--- config.mk ---
export PLATFORM = asap7
export DESIGN_NAME = reg_file
export DESIGN_NICKNAME = d
export VERILOG_FILES = /design/src/rtl/reg_file_pkg.sv /design/src/rtl/reg_file_cell.sv /design/src/rtl/reg_file.sv
export SDC_FILE = /design/constraint.sdc
export NUM_CORES = 1
export LEC_CHECK = 0
export BUFFER_PORTS_ARGS = -buffer_cell BUFx2_ASAP7_75t_R
export CELL_PAD_IN_SITES_DETAIL_PLACEMENT = 1
export CELL_PAD_IN_SITES_GLOBAL_PLACEMENT = 1
export CORE_MARGIN = 1
export CORE_UTILIZATION = 35
export CORNER = TC
export CTS_CLUSTER_SIZE = 24
export DETAILED_ROUTE_END_ITERATION = 12
export GPL_ROUTABILITY_DRIVEN = 0
export PLACE_DENSITY = 0.73
export SYNTH_ARGS = -nofsm -noshare
export SYNTH_HDL_FRONTEND = slang
export SYNTH_SLANG_ARGS = --single-unit
--- constraint.sdc ---
# times in ps, capacitances in fF
create_clock -name CLK -period 685 [get_ports CLK]
set_input_delay 68.5 -clock CLK [delete_from_list [all_inputs] [get_ports CLK]]
set_output_delay 68.5 -clock CLK [all_outputs]
set_load 2 [all_outputs]
--- src/rtl/reg_file_pkg.sv ---
// reg_file_pkg: shared register-file constants
// and the register-index type used by decode.
package reg_file_pkg;

  localparam int DEF_WIDTH    = 16;
  localparam int DEF_DEPTH    = 16;
  localparam int DEF_AW       = $clog2(DEF_DEPTH);
  localparam int DEF_SP_INDEX = DEF_DEPTH - 1;
  localparam int DEF_SP_STEP  = 2;

  localparam logic [DEF_WIDTH-1:0] DEF_SP_RESET = 16'hFFFE;

  typedef logic [DEF_AW-1:0] reg_idx_t;

endpackage

--- src/rtl/reg_file_cell.sv ---
// reg_cell: enable-gated register with a
// synchronous, parametrised reset value.
module reg_cell #(
  parameter int              WIDTH   = 16,
  parameter logic [WIDTH-1:0] RST_VAL = '0
) (
  input  logic             clk_i,
  input  logic             rst_i,
  input  logic             en_i,
  input  logic [WIDTH-1:0] d_i,
  output logic [WIDTH-1:0] q_o
);

  logic [WIDTH-1:0] q_q;

  // reset wins, otherwise load only when enabled
  always_ff @(posedge clk_i) begin
    if (rst_i) begin
      q_q <= RST_VAL;
    end else if (en_i) begin
      q_q <= d_i;
    end
  end

  assign q_o = q_q;

endmodule

--- src/rtl/reg_file.sv ---
// reg_file: DEPTH x WIDTH register bank, one write port,
// two combinational read ports, stepped stack pointer.
module reg_file
  import reg_file_pkg::*;
#(
  parameter int              WIDTH    = DEF_WIDTH,
  parameter int              DEPTH    = DEF_DEPTH,
  parameter int              ZERO_REG = 1,
  parameter int              BYPASS   = 0,
  parameter int              SP_INDEX = DEPTH - 1,
  parameter int              SP_STEP  = DEF_SP_STEP,
  parameter logic [WIDTH-1:0] SP_RESET = {WIDTH{1'b1}} - 1'b1,
  localparam int             AW       = $clog2(DEPTH)
) (
  input  logic             CLK,
  input  logic             Reset,
  input  logic             Write,
  input  logic [AW-1:0]    WriteAddr,
  input  logic [WIDTH-1:0] WriteData,
  input  logic [AW-1:0]    ReadAddrA,
  output logic [WIDTH-1:0] ReadDataA,
  input  logic [AW-1:0]    ReadAddrB,
  output logic [WIDTH-1:0] ReadDataB,
  input  logic             SPInc,
  input  logic             SPDec,
  output logic [WIDTH-1:0] SPValue
);

  logic [WIDTH-1:0] regs_q [DEPTH];
  logic [WIDTH-1:0] sp_d;
  logic             sp_en;
  logic             sp_wr;
  logic             wr_ok;

  // writes to a hard-wired zero register never land
  assign wr_ok = Write &&
    !((ZERO_REG != 0) && (WriteAddr == '0));

  assign sp_wr = wr_ok && (WriteAddr == AW'(SP_INDEX));
  assign sp_en = sp_wr || (SPInc ^ SPDec);

  // SP next value: explicit write beats a step
  always_comb begin
    sp_d = regs_q[SP_INDEX];
    if (sp_wr) begin
      sp_d = WriteData;
    end else if (SPInc && !SPDec) begin
      sp_d = regs_q[SP_INDEX] + WIDTH'(SP_STEP);
    end else if (SPDec && !SPInc) begin
      sp_d = regs_q[SP_INDEX] - WIDTH'(SP_STEP);
    end
  end

  for (genvar i = 0; i < DEPTH; i++) begin : g_reg
    if (i == SP_INDEX) begin : g_sp
      reg_cell #(
        .WIDTH   (WIDTH),
        .RST_VAL (SP_RESET)
      ) u_cell (
        .clk_i (CLK),
        .rst_i (Reset),
        .en_i  (sp_en),
        .d_i   (sp_d),
        .q_o   (regs_q[i])
      );
    end else begin : g_gp
      logic en;
      assign en = wr_ok && (WriteAddr == AW'(i));
      reg_cell #(
        .WIDTH   (WIDTH),
        .RST_VAL ('0)
      ) u_cell (
        .clk_i (CLK),
        .rst_i (Reset),
        .en_i  (en),
        .d_i   (WriteData),
        .q_o   (regs_q[i])
      );
    end
  end

  assign SPValue = regs_q[SP_INDEX];

  // read port A: array, zero-reg mask, optional bypass
  always_comb begin
    ReadDataA = regs_q[ReadAddrA];
    if ((ZERO_REG != 0) && (ReadAddrA == '0)) begin
      ReadDataA = '0;
    end
    if ((BYPASS != 0) && wr_ok &&
        (ReadAddrA == WriteAddr)) begin
      ReadDataA = WriteData;
    end
  end

  // read port B: same structure as port A
  always_comb begin
    ReadDataB = regs_q[ReadAddrB];
    if ((ZERO_REG != 0) && (ReadAddrB == '0)) begin
      ReadDataB = '0;
    end
    if ((BYPASS != 0) && wr_ok &&
        (ReadAddrB == WriteAddr)) begin
      ReadDataB = WriteData;
    end
  end

endmodule

==> results.md, run 1 <==
- Outcome: finished clean
- Cells after synthesis: 1,881
- Number of stages on the worst setup path: 7
- Die X-Extent: 27.2 um
- Clock-pin slew reported for the worst setup and hold paths after clock tree synthesis: between 15 and 20 ps
- Category of the most critical setup path: input port to output port
- Internal: 0.000714 W
- Total Neg Setup Slack: 0 ps
- Worst setup startpoint: ReadAddrA[0]
- Gate family responsible for the most delay along the worst path: buffers and inverters
- Clock power share: between 30% and 40%
- Path class of the lowest-slack min-delay path: input port to flop
- H-tree lvl count: 1
- Total of warnings raised by yosys: 1
- Number of buffers created by CTS: 16
- Number of setup buffers added after CTS: 0
- Sort of element at the start of the critical path: input port
- Buffers added on ports: 80
- Post-DR vias/cell: between 9 and 10
- Vias after detailed routing: 18,600
- Post-synth cell types: 37
- Worst setup skew after layout: roughly 4.4 ps
- Post-route setup slack: about 180 ps
- Clock latency of the later-clocked register in the worst-skew pair: about 86 ps
- Max-slew violation count: 0
- FF-to-FF Start: g_reg[15].g_sp.u_cell.q_o[2]
- Number of buffer and inverter stages on the critical path: 3
- Top-level I/O count: between 80 and 90
- Share of final-layout standard cells stronger than drive strength 1: a little under two fifths
- Seq cells post-synth: 240
- DRT iter0 DRCs: around 570
- List of cells traversed by the critical path: BUFx6f, BUFx10, NAND2x1, OA211x2, OR3x1, AO33x2, BUFx2
- Global routing usage summed across all routing layers: between 10% and 20%
- Detailed Place HPWL: roughly 4200 um
- Largest net degree at the start of global routing: 116
- Type of element capturing the critical path: output port
- Cell type of the slowest stage on the worst timing path: BUFx10
- Crit path required time: around 600 ps
- Top fanout value on the critical path: around 120
- Number of placement rows: 93
- Global route total overflow: 0
- Unrepaired setup endpoints after global routing: false
- Dpl ws: ~210 ps
- Final critical path time including I/O delays and setup: ~500 ps
- Clock Sink Count: 240
- Core area: between 600 and 700 um2
- Maximum clock frequency: a little under 2000 MHz
- Storage cell area: around 70 um2
- Portion of the clock cycle consumed by the worst path in the final layout: 73.9%
- Max_slew headroom: 23.5%
- Number of nets in the final layout: approximately 1,800
- Maximum VDD drop: between 1.5 and 2 mV
- Async S/R FF share, synth: 0%
- Count of TritonRoute iterations in the first routing pass: 6
- R2r worst-path depth: 7
- Number of buffers on the longest clock path: 3
- Fillers: about 3,700
- Cts hold-fix bufs: 0
- Number of max-cap violations: 0
- Synthesized area: between 200 and 250 um2
- Number of endpoints failing setup at the final stage: 0
- Net count of the mapped netlist: 1,915
- Mean area per synthesized cell: 0.118 um2
- Post-cts resize count: 0
- Number of antenna repair diodes: 0
- Root Driver: BUFx8
- Die height: roughly 27 um
- Combined area of the multi-input logic cells: 130 um2
- Antenna-violating nets left: 0
- Most frequent cells in the layout: OA211x2, NAND2x1, DFFHQNx1, INVx1, AO21x1
- Slew at the pin closest to its max-slew limit: between 200 and 250 ps
- Sw Pwr: about 0.00030 W
- Sequential area share after synthesis: around a third
- TritonCTS clock tree: built
- Post-DR wirelength/cell: around 3.4 um
- Area delta synth->final: 3.03%
- Number of global-route vias before repair: approximately 16,000
- Sequential group share of total power: 45.0%
- Final count of hold timing violations: 0
- Total wire length after detailed routing: roughly 7000 um
- Power per unit of standard cell area: ~4400 mW/mm2
- First-pass GRT wire length: ~10,000 um
- Initial core utilization: between 30% and 40%
- Die footprint: 740 um2
- Hold path startpoint: Reset
- Max incr delay on CP: 75 ps
- DRC violations left: 0
- Switching power share of the total: 29.3%
- Combinational power share: 21.4%
- Data arrival time of the critical path: around 440 ps
- Ys flop type: DFFHQNx1
- Cell leakage power: between 200 and 250 nW
- Number of stages on the worst hold path: 2
- Most common cell after layout, fill and taps aside: OA211x2
[through the flow]
stage	total power, W	hold WS [ps]	utilization (%)	cells	cell area (um2)
final	0.00101	21.2	36.3	2045	229
after global routing	0.00103	18.2	36.3	2045	229
after CTS	0.00101	19.4	36.3	2045	229
after detailed placement	0.000682	82.5	35.3	2019	223
after global placement	0.000680	82.6	35.3	2019	223
after floorplan	0.000640	76.6	-	1881	222
[registers in the layout, indices dropped and copies added, names as in the netlist]
register	count
g.g_gp.u_cell.q_o	224
g.g_sp.u_cell.q_o	16
[final cells by class]
type                       instances  area share [%]
multi-input combinational       1275            56.8
clock inverter                     2          0.0827
timing repair buffer             113            4.02
sequential                       240            30.5
tap                              233            2.96
inverter                         158            3.05
clock buffer                      24            2.60
[synthesized netlist by cell type, types with 3 or more instances]
cell	number	area (um2)
BUFx3	15	1.31
AO221x1	8	1.17
OAI21x1	6	0.700
AND3x1	13	1.14
AND2x2	10	0.875
OR5x1	6	0.700
BUFx2	192	14.0
AND5x1	3	0.350
OA21x2	9	0.919
XNOR2x2	16	2.57
OR4x1	6	0.612
AND4x1	11	1.12
INVx1	156	6.82
NAND2x1	366	32.0
AOI21x1	3	0.350
AO33x2	28	4.08
DFFHQNx1	240	70.0
AO21x1	138	12.1
OR3x1	136	11.9
OA211x2	448	52.3
NOR2x1	43	3.76
OR2x2	6	0.525
[worst paths after layout]
check	endpoint	slack [ps]
worst min-delay path	g_reg[15].g_sp.u_cell.q_o[3]	21
worst min register to register	g_reg[2].g_gp.u_cell.q_o[15]	83
worst max register to register	g_reg[15].g_sp.u_cell.q_o[15]	318
worst max-delay path	ReadDataA[14]	179
[layer usage]
| layer | track usage, % | vias to the layer above | routed length (um) |
|---|---|---|---|
| M3 | 24.2 | 1285 | 3600 |
| M1 | - | 6556 | - |
| M5 | 1.51 | 6 | 150 |
| M4 | 2.02 | 114 | 733 |
| M7 | 0 | - | 1 |
| M6 | 0 | 2 | 6 |
| M2 | 25.4 | 10700 | 2520 |
[power by group through the flow]
stage               logic (W)  registers, W  clock network [W]
detailed placement   0.000213      0.000468                  0
finish               0.000216      0.000454           0.000339
global placement     0.000212      0.000468                  0
CTS                  0.000214      0.000455           0.000340
floorplan            0.000184      0.000457                  0
global route         0.000224      0.000455           0.000350
[logic make-up (layout without fill, tap and decap cells)]
| logic type | Yosys count | count (layout) | share of synthesized area (%) |
|---|---|---|---|
| compound gates | 654 | 654 | 33.1 |
| simple gates | 601 | 601 | 23.9 |
| xor+xnor | 19 | 19 | 1.38 |
| buf+inv | 366 | 297 | 10.1 |
| fa+ha+maj | 1 | 1 | 0.0917 |
| flops | 240 | 240 | 31.5 |
Power figures use the tool's default switching activity.
==> run 2: changes to the inputs <==
==> constraint.sdc (replaced) <==
# times in ps, capacitances in fF
create_clock -name CLK -period 530 [get_ports CLK]
set_input_delay 53 -clock CLK [delete_from_list [all_inputs] [get_ports CLK]]
set_output_delay 53 -clock CLK [all_outputs]
set_load 2 [all_outputs]
==> run 2 against run 1 <==
Setup slack worse by 95 ps. Wire length grew 0.54%. Power rose by 29%. Core utilization increased by 0.079 points. Clock-buffer cell count unchanged. Global-route usage up 0.078 points. First-iteration DRC count increased by 10%. Non-clock buffer count grew 1. Largest cell class unchanged.
==> results.md, run 2 (synthesis results as in run 1) <==
- Post-cts resize count: 0
- Number of buffers created by CTS: 16
- Post-route setup slack: 84.2 ps
- Number of placement rows: 93
- Worst reg2reg path endpoint: g_reg[15].g_sp.u_cell.q_o[15]
- Root Driver: BUFx8
- Clock latency of the later-clocked register in the worst-skew pair: between 80 and 90 ps
- Global routing usage summed across all routing layers: about 11%
- Detailed Place HPWL: 4320 um
- Initial core utilization: approximately a third
- Number of endpoints failing setup at the final stage: 0
- Final critical path time including I/O delays and setup: 446 ps
- Number of max-cap violations: 0
- Reg2Reg Setup Slack: 165 ps
- Cell leakage power: a little over 200 nW
- Top fanout value on the critical path: between 90 and 100
- DRC violations left: 0
- Number of buffers on the longest clock path: 3
- Worst setup skew after layout: 5.05 ps
- Data arrival time of the critical path: 393 ps
- Hold path startpoint: Reset
- Post-route total power: roughly 0.0013 W
- First-pass GRT wire length: 10,200 um
- Die footprint: about 740 um2
- Number of nets in the final layout: approximately 1,800
- Buffers added on ports: 80
- Number of flip-flops in the largest register: 224
- Crit path required time: ~480 ps
- Top-level I/O count: about 80
- H-tree lvl count: 1
- Type of element capturing the critical path: output port
- Area delta synth->final: 3.26%
- Core area: 632 um2
- Unrepaired setup endpoints after global routing: false
- Count of TritonRoute iterations in the first routing pass: 4
- Number of setup buffers added after CTS: 0
- Path class of the lowest-slack min-delay path: input port to flop
- Max-slew violation count: 0
- Clock Sink Count: 240
- Vias after detailed routing: between 15,000 and 20,000
- Die height: 27.2 um
- Post-DR vias/cell: a little over 9
- Most common cell after layout, fill and taps aside: OA211x2
- Number of global-route vias before repair: between 15,000 and 20,000
- Clock-pin slew reported for the worst setup and hold paths after clock tree synthesis: between 15 and 20 ps
- TritonCTS clock tree: built
- Total wire length after detailed routing: about 7000 um
- Total Neg Setup Slack: 0 ps
- Antenna-violating nets left: 0
- Max_slew headroom: 12.4%
- Slew at the pin closest to its max-slew limit: between 200 and 300 ps
- R2r worst-path depth: 7
- Portion of the clock cycle consumed by the worst path in the final layout: 84.1%
- Post-DR wirelength/cell: ~3.4 um
- Most frequent cells in the layout: OA211x2, NAND2x1, DFFHQNx1, INVx1, AO21x1
- Outcome: finished clean
- Dpl ws: between 100 and 150 ps
- Placed Instances: roughly 2,000
- DRT iter0 DRCs: 623
- Cts hold-fix bufs: 0
- Worst hold slack after final layout: between 5 and 6 ps
- Maximum clock frequency: 2240 MHz
- Number of antenna repair diodes: 0
- Final count of hold timing violations: 0
- Maximum VDD drop: around 2.4 mV
- Power per unit of standard cell area: between 5000 and 6000 mW/mm2
- Largest net degree at the start of global routing: between 100 and 150
- Number of stages on the worst hold path: 2
- Sort of element at the start of the critical path: input port
- Hold Path Sink: g_reg[15].g_sp.u_cell.q_o[4]
- Post-Layout Cell Count: roughly 2,000
- Share of final-layout standard cells stronger than drive strength 1: 36.9%
- Die X-Extent: 27.2 um
- FF-to-FF Start: g_reg[15].g_sp.u_cell.q_o[2]
- Global route total overflow: 0
- Category of the most critical setup path: input port to output port
## run 2: how the worst max path moves through the flow
stage                                                to  depth (start not counted)                          from
after CTS                                  ReadDataB[5]                          5  g_reg[15].g_sp.u_cell.q_o[5]
final                                      ReadDataA[6]                          6                  ReadAddrA[0]
after global placement                     ReadDataA[6]                          7                  ReadAddrA[0]
after global routing                      ReadDataA[13]                          7                  ReadAddrA[0]
after floorplan           g_reg[15].g_sp.u_cell.q_o[15]                         11                         SPDec
after detailed placement                   ReadDataA[6]                          7                  ReadAddrA[0]
## run 2: layer usage
layer	GRT usage (%)	wire [um]
M6	0	0
M7	0	0
M4	1.76	727
M3	24.1	3590
M2	25.5	2520
M5	2.25	205
## run 2: critical path, cell delays in order
cell and delay, ps:
BUFx6f 26, BUFx10 60, OA211x2 70, OR3x1 35, AO33x2 45, BUFx2 25
## run 2: where the power goes
part / switching, W / internal [W] / leakage (nW)
logic: 0.000152 / 0.000128 / 144
registers: 0.0000268 / 0.000561 / 52.8
clock network: 0.000204 / 0.000225 / 9.03
total: 0.000382 / 0.000914 / 206
## run 2: area by class of cell
cell class              instances  area (um2)
multi-input cells            1275         130
repair buffers                114        9.65
well taps                     233        6.79
inverters                     158        6.98
fillers                      3644         402
clock inverters                 3       0.467
flip-flops and latches        240        70.0
clock buffers                  24        5.74
## run 2: through the flow
| stage | area [um2] | util (%) |
|---|---|---|
| after floorplan | 222 | - |
| after detailed placement | 224 | 35.4 |
| after global placement | 224 | 35.4 |
| after global routing | 230 | 36.4 |
| after CTS | 230 | 36.4 |
| final | 230 | 36.4 |
==> run 3: changes to the inputs <==
--- a/config.mk
+++ b/config.mk
@@ -14,7 +14,7 @@
 export CTS_CLUSTER_SIZE = 24
 export DETAILED_ROUTE_END_ITERATION = 12
 export GPL_ROUTABILITY_DRIVEN = 0
-export PLACE_DENSITY = 0.73
+export PLACE_DENSITY = 0.75
 export SYNTH_ARGS = -nofsm -noshare
 export SYNTH_HDL_FRONTEND = slang
 export SYNTH_SLANG_ARGS = --single-unit
==> constraint.sdc (replaced) <==
# times in ps, capacitances in fF
create_clock -name CLK -period 390 [get_ports CLK]
set_input_delay 39 -clock CLK [delete_from_list [all_inputs] [get_ports CLK]]
set_output_delay 39 -clock CLK [all_outputs]
set_load 2 [all_outputs]
==> run 3 against run 2 <==
Clock-buffer cell count up 2. Core utilization up 0.65 points. Wire length up 1.1%. Via count up 2.0%. Non-clock buffer count up 39. Critical endpoint is now ReadDataB[3]. Worst hold slack better by 3.5 ps. Critical path depth down 1. Die area unchanged. Sequential share of layout area down 0.50 points. Register-to-register slack worse by 88 ps. First-iteration DRC count up 13%. Sequential cell count unchanged.
==> results.md, run 3 (synthesis results as in run 1) <==
- Die height: about 27 um
- Storage cell area: approximately 70 um2
- Category of the most critical setup path: flop to output port
- Sort of element at the start of the critical path: flop
- Count of TritonRoute iterations in the first routing pass: 4
- Clock-pin slew reported for the worst setup and hold paths after clock tree synthesis: between 15 and 20 ps
- Total Neg Setup Slack: 0 ps
- Total wire length after detailed routing: slightly above 7000 um
- Share of final-layout standard cells stronger than drive strength 1: approximately two fifths
- Area delta synth->final: 5.11%
- Antenna-violating nets left: 0
- Slew at the pin closest to its max-slew limit: 194 ps
- Data arrival time of the critical path: approximately 340 ps
- Number of nets in the final layout: ~1,900
- Largest net degree at the start of global routing: 67
- Number of flip-flops in the largest register: between 200 and 250
- Post-Layout Cell Count: around 2,100
- Core area: roughly 630 um2
- List of cells traversed by the critical path: NAND2x1, OA211x2, OR3x1, AO33x2, BUFx2
- Final critical path time including I/O delays and setup: between 300 and 400 ps
- Most frequent cells in the layout: OA211x2, NAND2x1, DFFHQNx1, INVx1, AO21x1
- Combined area of the multi-input logic cells: between 100 and 150 um2
- Max-slew violation count: 0
- Path class of the lowest-slack min-delay path: input port to flop
- Number of buffers created by CTS: 16
- Vias after detailed routing: 19,100
- Maximum clock frequency: about 2600 MHz
- Clock Sink Count: 240
- DRT iter0 DRCs: approximately 700
- Global route total overflow: 0
- Maximum VDD drop: approximately 2.9 mV
- Number of buffers on the longest clock path: 3
- Most common cell after layout, fill and taps aside: OA211x2
- Gate family responsible for the most delay along the worst path: flip-flops
- TritonCTS clock tree: built
- Type of element capturing the critical path: output port
- Final count of hold timing violations: 0
- Die X-Extent: around 27 um
- Buffers added on ports: 80
- DRC violations left: 0
- Outcome: finished clean
- Number of max-cap violations: 0
- Post-DR wirelength/cell: approximately 3.4 um
- Top fanout value on the critical path: 11
- Number of placement rows: 93
- Fillers: between 3,000 and 4,000
- Max incr delay on CP: 102 ps
- Max_slew headroom: 39.4%
- Top-level I/O count: 81
- Portion of the clock cycle consumed by the worst path in the final layout: a little under 100%
- Clock latency of the later-clocked register in the worst-skew pair: 86 ps
- Number of buffer and inverter stages on the critical path: 1
- Number of global-route vias before repair: about 17,000
- Crit path required time: 351 ps
- Cell leakage power: between 200 and 250 nW
- Number of antenna repair diodes: 0
- Post-DR vias/cell: between 9 and 10
- First-pass GRT wire length: just over 10,000 um
- Detailed Place HPWL: between 4000 and 5000 um
- Worst setup skew after layout: 5.15 ps
- Unrepaired setup endpoints after global routing: false
- Initial core utilization: a little over a third
- Placed Instances: between 2,000 and 2,500
- Cell type of the slowest stage on the worst timing path: DFFHQNx1
- Root Driver: BUFx8
- Power per unit of standard cell area: 7600 mW/mm2
- H-tree lvl count: 1
- Number of endpoints failing setup at the final stage: 0
- Die footprint: 740 um2
- Global routing usage summed across all routing layers: roughly 11%
-- run 3: final cells by class --
cell class,instances,share of cell area (%)
inverters,158,2.99
flip-flops and latches,240,30.0
multi-input cells,1275,55.6
well taps,233,2.91
repair buffers,153,5.84
clock buffers,26,2.50
clock inverters,1,0.162
-- run 3: final timing paths --
check	startpoint	slack, ps	cells past startpoint	end
min reg2reg	g_reg[2].g_gp.u_cell.q_o[14]	84	2	g_reg[2].g_gp.u_cell.q_o[14]
max	g_reg[15].g_sp.u_cell.q_o[3]	10	5	ReadDataB[3]
min	WriteData[4]	9	2	g_reg[8].g_gp.u_cell.q_o[4]
max reg2reg	g_reg[15].g_sp.u_cell.q_o[2]	77	7	g_reg[15].g_sp.u_cell.q_o[15]
-- run 3: through the flow --
step / power (W) / area, um2 / hold WS (ps) / setup WS, ps / util [%]
after detailed placement: 0.00121 / 227 / 82.8 / 31.4 / 36.0
final: 0.00178 / 234 / 8.71 / 9.62 / 37.0
after CTS: 0.00177 / 234 / 6.60 / 1.49 / 37.0
after global placement: 0.00121 / 227 / 82.7 / 36.8 / 36.0
after floorplan: 0.00112 / 222 / 47.1 / 24.5 / -
after global routing: 0.00181 / 234 / 3.81 / 0.325 / 37.0
-- run 3: routing by layer --
metal  GRT usage (%)  wire [um]
M2              26.6       2560
M3              23.2       3490
M4              2.78        923
M5              1.58        152
M6                 0          0
M7                 0          0
-- run 3: what timing repair did --
| item | in CTS | in global routing |
|---|---|---|
| pin swaps | 0 | 0 |
| resized for setup | 1 | 5 |
| hold endpoints to repair | 5 | 0 |
| setup buffers | 0 | 1 |
| hold buffers | 3 | 0 |
| setup endpoints to repair | 2 | 11 |
-- run 3: power breakdown --
group	switching (W)	internal (W)	total [W]	leakage (nW)
registers	0.0000321	0.000763	0.000795	53.1
clock network	0.000277	0.000309	0.000586	9.11
logic	0.000216	0.000181	0.000397	151
total	0.000525	0.00125	0.00178	213
